File: config.mk
export PLATFORM = ihp-sg13g2
export DESIGN_NAME = load_store_unit
export DESIGN_NICKNAME = d
export VERILOG_FILES = /design/src/rtl/load_store_unit.sv
export SDC_FILE = /design/constraint.sdc
export NUM_CORES = 1
export LEC_CHECK = 0
export BUFFER_PORTS_ARGS = -buffer_cell sg13g2_buf_4
export CAP_MARGIN = 20
export CORE_AREA = 20 20 110 113
export CTS_BUF_LIST = sg13g2_buf_8
export DETAILED_ROUTE_END_ITERATION = 12
export DIE_AREA = 0 0 130 133
export GPL_ROUTABILITY_DRIVEN = 1
export PLACE_DENSITY_LB_ADDON = 0.3
export SYNTH_ARGS = -nofsm -noshare
export SYNTH_HDL_FRONTEND = slang
export SYNTH_SLANG_ARGS = --single-unit
export TNS_END_PERCENT = 1
File: constraint.sdc
create_clock -name clk -period 1.2 [get_ports clk]
set_input_delay 0.24 -clock clk [delete_from_list [all_inputs] [get_ports clk]]
set_output_delay 0.24 -clock clk [all_outputs]
set_load 0.05 [all_outputs]
File: src/rtl/load_store_unit.sv
// load_store_unit
//   MEM-stage load/store unit in front of a byte-addressed, big-endian,
//   16-bit-word data memory. It accepts one request at a time. Halfword
//   loads and stores pass straight through. Byte loads select a lane and
//   sign- or zero-extend it. Byte stores are done as read-modify-write on
//   the aligned word. Misaligned halfword accesses are answered with an
//   error and never reach memory.
//
// Ports
//   clk, rst (async, active-low)
//   req_valid/req_ready : request handshake
//   req_we, req_size, req_signed, req_addr, req_wdata : request fields
//   resp_valid, resp_data, resp_err : one-cycle completion pulse
//   mem_rd_en, mem_wr_en, mem_addr, mem_wr_data : to data_memory
//   mem_read_data : from data_memory, valid the cycle after mem_rd_en
module load_store_unit #(
  parameter int BUS_WIDTH = 16
) (
  input  logic                 clk,
  input  logic                 rst,
  input  logic                 req_valid,
  output logic                 req_ready,
  input  logic                 req_we,
  input  logic                 req_size,
  input  logic                 req_signed,
  input  logic [BUS_WIDTH-1:0] req_addr,
  input  logic [BUS_WIDTH-1:0] req_wdata,
  output logic                 resp_valid,
  output logic [BUS_WIDTH-1:0] resp_data,
  output logic                 resp_err,
  output logic                 mem_rd_en,
  output logic                 mem_wr_en,
  output logic [BUS_WIDTH-1:0] mem_addr,
  output logic [BUS_WIDTH-1:0] mem_wr_data,
  input  logic [BUS_WIDTH-1:0] mem_read_data
);

  localparam int BW = BUS_WIDTH;

  typedef enum logic [2:0] {
    IDLE    = 3'd0,
    LOAD    = 3'd1,
    RMW_WR  = 3'd2,
    ST_DONE = 3'd3,
    ERR     = 3'd4
  } state_t;

  state_t        state, state_nxt;
  logic [BW-1:0] lat_addr;
  logic          lat_lane;
  logic          lat_size;
  logic          lat_signed;
  logic [7:0]    lat_byte;
  logic          hs;
  logic          misaligned;

  function automatic logic [BW-1:0] word_addr(input logic [BW-1:0] a);
    return {a[BW-1:1], 1'b0};
  endfunction

  // Big-endian: lane 0 (even byte address) is the upper byte of the word.
  function automatic logic [7:0] pick_lane(input logic [BW-1:0] w, input logic lane);
    return lane ? w[7:0] : w[BW-1 -: 8];
  endfunction

  function automatic logic [BW-1:0] extend_byte(input logic [7:0] b, input logic sgn);
    logic signed [7:0]    b_s;
    logic signed [BW-1:0] b_ext;
    b_s   = b;
    b_ext = b_s;
    return sgn ? b_ext : {{(BW-8){1'b0}}, b};
  endfunction

  function automatic logic [BW-1:0] merge_byte(input logic [BW-1:0] w, input logic lane,
                                               input logic [7:0] b);
    logic [BW-1:0] m;
    m = w;
    if (lane) m[7:0] = b;
    else      m[BW-1 -: 8] = b;
    return m;
  endfunction

  assign hs         = rst && (state == IDLE) && req_valid;
  assign misaligned = req_size && req_addr[0];

  // Request stage: latch the fields needed by the following states
  always_ff @(posedge clk or negedge rst) begin
    if (!rst) begin
      state      <= IDLE;
      lat_addr   <= '0;
      lat_lane   <= 1'b0;
      lat_size   <= 1'b0;
      lat_signed <= 1'b0;
      lat_byte   <= '0;
    end else begin
      state <= state_nxt;
      if (hs) begin
        lat_addr   <= word_addr(req_addr);
        lat_lane   <= req_addr[0];
        lat_size   <= req_size;
        lat_signed <= req_signed;
        lat_byte   <= req_wdata[7:0];
      end
    end
  end

  // Memory/response stage: outputs decoded from state and latched request
  always_comb begin
    state_nxt   = state;
    req_ready   = 1'b0;
    resp_valid  = 1'b0;
    resp_data   = '0;
    resp_err    = 1'b0;
    mem_rd_en   = 1'b0;
    mem_wr_en   = 1'b0;
    mem_addr    = '0;
    mem_wr_data = '0;
    case (state)
      IDLE: begin
        req_ready = rst;
        if (hs) begin
          if (misaligned) begin
            state_nxt = ERR;
          end else if (!req_we) begin
            mem_rd_en = 1'b1;
            mem_addr  = word_addr(req_addr);
            state_nxt = LOAD;
          end else if (req_size) begin
            mem_wr_en   = 1'b1;
            mem_addr    = word_addr(req_addr);
            mem_wr_data = req_wdata;
            state_nxt   = ST_DONE;
          end else begin
            mem_rd_en = 1'b1;
            mem_addr  = word_addr(req_addr);
            state_nxt = RMW_WR;
          end
        end
      end
      LOAD: begin
        resp_valid = 1'b1;
        resp_data  = lat_size ? mem_read_data
                              : extend_byte(pick_lane(mem_read_data, lat_lane), lat_signed);
        state_nxt  = IDLE;
      end
      RMW_WR: begin
        mem_wr_en   = 1'b1;
        mem_addr    = lat_addr;
        mem_wr_data = merge_byte(mem_read_data, lat_lane, lat_byte);
        state_nxt   = ST_DONE;
      end
      ST_DONE: begin
        resp_valid = 1'b1;
        state_nxt  = IDLE;
      end
      ERR: begin
        resp_valid = 1'b1;
        resp_err   = 1'b1;
        state_nxt  = IDLE;
      end
      default: state_nxt = IDLE;
    endcase
  end

endmodule
; Word level (Yosys, flattened, before mapping)
; Index checks and enable logic that the tools add are counted.
[op_classes]
n_eq_ne = 5
mux = 32
reduce_logical = 5
[ops]
columns = cell, n
row1 = 2-to-1 mux 16 bit, 9
row2 = one-hot mux 16 bit (2 select lines), 2
row3 = 2-to-1 mux 8 bit, 3
row4 = 2-to-1 mux 1 bit, 13
row5 = "equality test 3 x 2 -> 1 bit, second input constant", 2
row6 = 2-to-1 mux 3 bit, 2
row7 = one-hot mux 3 bit (2 select lines), 1
row8 = "equality test 3 x 1 -> 1 bit, second input constant", 1
row9 = "equality test 3 bit, second input constant", 1
row10 = logical AND 1 bit, 3
row11 = logical NOT 3 bit, 1
row12 = OR reduction 3 bit, 1
row13 = 2-to-1 mux 2 bit, 1
row14 = "!= test 2 bit, second input constant", 1
row15 = one-hot mux 1 bit (2 select lines), 1
[word_totals]
regBits = 29
in_bits = 54
elab_cells = 48
output_inout_bits = 53

; Logic depth before layout (Yosys ltp)
[depth]
word_depth = 5
mapped_depth = 7
depth_no_buf = 3

; Least setup slack after synthesis
; OpenSTA, ideal clock, no wires.
[synth_timing]
path_kind = input to output
startpoint = in req_valid
endpoint = out mem_rd_en
t_required_ns = 0.960
n_path_buf = 2
path_slack_ns = -0.370
arrival_time_ns = 1.330
path_stages = 5
path_cell_list = and2_1 -> buf_2 -> buf_1 -> nand2_1 -> nor4_1
[synth_via]
elab_chain_cells = 3
[synth_lines]
columns = element, line_no
row1 = from (decl), 21  ; input logic req_valid,
row2 = logical AND 1 bit, 83  ; assign hs = rst && (state == IDLE) && req_valid;
row3 = 2-to-1 mux 1 bit, 121  ; if (hs) begin
row4 = 2-to-1 mux 1 bit, 118  ; case (state)
row5 = to (decl), 31  ; output logic mem_rd_en,
; Every way passes these cells.

; Worst setup path after layout
[layout_timing]
startpoint = in req_we
endpoint = out mem_wr_data[1]
[layout_via]
elab_chain_cells = 4
[layout_lines]
columns = element, line_no
row1 = from (decl), 23  ; input logic req_we,
row2 = 2-to-1 mux 16 bit, 124  ; end else if (!req_we) begin
row3 = 2-to-1 mux 16 bit, 122  ; if (misaligned) begin
row4 = 2-to-1 mux 16 bit, 121
row5 = one-hot mux 16 bit (2 select lines), 118
row6 = to (decl), 34  ; output logic [BUS_WIDTH-1:0] mem_wr_data,
; Every way passes these cells.

==> flow_summary.ini <==
[pwr]
power_switching_uw = 2770
swShare_pct = 38.4
vdd_drop_max_uv = 10600
power_frac_seq_pct = 30.4
p_comb_share_pct = 57.9
powerDensity_nw_per_um2 = 1130
p_clk_share_pct = 11.8
p_int_uw = 4440
leakage_uw = 0.166

[clocking]
htreeDepth = 3
cts.sinks = 29
ctsLongestPathBuffers = 2
cts_buffers = 9
clk_latency_ns = 0.17
hold_buffers = 0
cts_root_buf = buf_8
cts_tree = done
clkTransAtPathRegs_ns = 0.03

[route]
dr.pass1.iters = 4
drt_iter0_markers = 235
wirelength_mm = 12.7
antenna_left = 0
post_drt_wl_per_cell_um = 31.1
vias = 2598
vias_per_cell = 6.38
drc = 0

[sta]
fin_crit_ns = 1.31
timing.fmax_ghz = 0.763
clock_skew_ns = 0.00371
drv_fanout = 0
post-route-period-util_pct = 109
maxSlewViolCount = 0
rsz0062_at_grt = yes
worst_pin_slew_ns = 0.258
maxSlewHeadroom_pct = 89.7
finalSetupViolCount = 40
setup_ws_ns = -0.110
final_hold_viol_count = 0

[die]
tap_cells = 0
fp.dieH_um = 133
die_x_um = 130
core_area_sq_um = 7800
ios = 107
die_area_sq_um = 17300
rows = 23
start_util_pct = 49.9

[logic_synthesis]
netlist_area_sq_um = 3890
syn-num-nets = 315
synth-seq-area-share_pct = 36.5
synth_warnings = 1
synthCells = 261
synth.avg_cell_area_sq_um = 14.9
ys_ff_latch = 29
synth.distinct_cells = 23

[critical_path]
crit_start = req_we
worst-r2r-cell-count = 5
crit_chain = buf_4, and2_1, buf_2, nand4_1, a21oi_2, buf_8
crit_path_max_incr_delay_ns = 0.21
r2r_end = lat_byte[2]
cp_max_fo = 6
crit-reg2reg-launch = state[1]
endpoint = mem_wr_data[1]
crit_type = input pin to primary output
worst_ep_arrival_time_ns = 1.07
crit_path_top_delay_cell = nand4_1
required_ns = 0.96
cp-start-kind = input pin
endpoint_kind = primary output
r2r_setup_slack_ns = 0.05

[outcome]
violations = negative setup slack
outcome = finished, violations left

[placed_design]
portBuffers = 105
dp_hpwl_mm = 9.51
routabilityCongestion = 0.597
placed_cell_area_sq_um = 5650

[run]
maxCapViolations = 0

[cells_and_area]
fin_area_sq_um = 6390
fin_util_pct = 81.9
antenna_cells = 0
mostFrequentLayoutCell = buf_4
area_growth_pct = 64.1
mostFrequentLayoutCells = buf_4 (94), nand2_1 (55), mux2_1 (43)
nNetsFinal = 460
drive_above_1_share_pct = 44.7
num-fill-cells = 284

[worst_hold_path]
min_path_type = input pin to register
min-delay-start = req_wdata[1]

[global_route]
grt_max_degree = 9
grt_pass1_wl_mm = 18.2
grt.overflow.total = 0
grt_pass1_vias = 2504
grt_usage_pct = 9.55
antenna_found_initial = 0
==> cell type report <==
cell class                 count  area [sq um]  area share (%)
timing repair buffer         161          2380            37.2
multi-input combinational    202          2340            36.6
sequential                    29          1430            22.3
clock buffer                   9           212            3.32
clock inverter                 3          16.3           0.256
inverter                       2          12.7           0.199
tie                            1          7.26           0.114
==> sequential cells by signal, indices dropped and copies added (netlist names) <==
register    count
lat_signed      1
state           3
lat_addr       15
lat_lane        1
lat_size        1
lat_byte        8
==> cell families (layout without fill, tap and decap cells) <==
group                  after synthesis  in the layout  share of synthesized area [%]
and+or+nand+nor                    109            109                           24.4
AOI/OAI and AO/OA                   50             50                           11.7
muxes                               43             43                           20.0
DFF                                 29             29                           36.5
buffers and inverters               29            175                           7.18
other                                1              1                          0.186
==> worst min path at each step <==
stage,endpoint,cells past startpoint
after floorplan,lat_addr[10],1
after global placement,lat_addr[15],1
after detailed placement,lat_addr[2],1
after CTS,lat_addr[10],2
after global routing,lat_addr[14],2
final,lat_byte[1],2
==> synthesized netlist by cell type, drive strengths merged <==
master / count / area share (%)
nand2: 58 / 11
a21oi: 50 / 12
mux2: 43 / 20
nand4: 31 / 8.7
dfrbpq: 29 / 37
buf: 27 / 6.9
nand3: 4 / 0.93
and2: 3 / 0.70
nor2: 3 / 0.65
nor2b: 3 / 0.89
or2: 3 / 0.70
inv: 2 / 0.33
nand2b: 1 / 0.23
nand3b: 1 / 0.33
nor3: 1 / 0.23
nor4: 1 / 0.28
tielo: 1 / 0.19
==> power groups by stage <==
stage,registers [uW],clock network [uW],logic (uW)
floorplan,2080,0,2340
global placement,2180,0,3450
detailed placement,2190,0,3510
CTS,2190,850,3830
global route,2230,893,4380
finish,2190,848,4170
==> per-layer routing <==
layer	track usage, %	vias to the layer above	wire length [um]
Metal1	-	1249	-
Metal3	14.2	110	5190
Metal5	0	-	18
Metal2	25.6	1233	6820
Metal4	0	6	633
==> repair_timing <==
item | CTS | global route
pin swaps | 24 | 7
resized for setup | 45 | 32
setup endpoints to repair | 49 | 60
setup buffers | 1 | 6
hold endpoints to repair | 0 | 0
==> through the flow <==
stage / setup WS [ns] / power [uW] / TNS (ns) / hold WS (ns) / std cells
after global routing: -0.139 / 7500 / -3.92 / 0.253 / 407
after CTS: -0.0498 / 6860 / -1.06 / 0.258 / 402
after detailed placement: -0.0777 / 5700 / -1.77 / 0.311 / 389
after global placement: -0.0496 / 5630 / -0.883 / 0.309 / 389
after floorplan: -0.115 / 4420 / -2.16 / 0.299 / 261
final: -0.110 / 7220 / -1.56 / 0.267 / 407
==> worst max-delay path: cells and delay by family <==
family	cells	cell delay (ns)
compound gates	1	0.15
buf+inv	3	0.33
simple gates	2	0.35
Note: power is estimated with default switching activity, not from simulation.
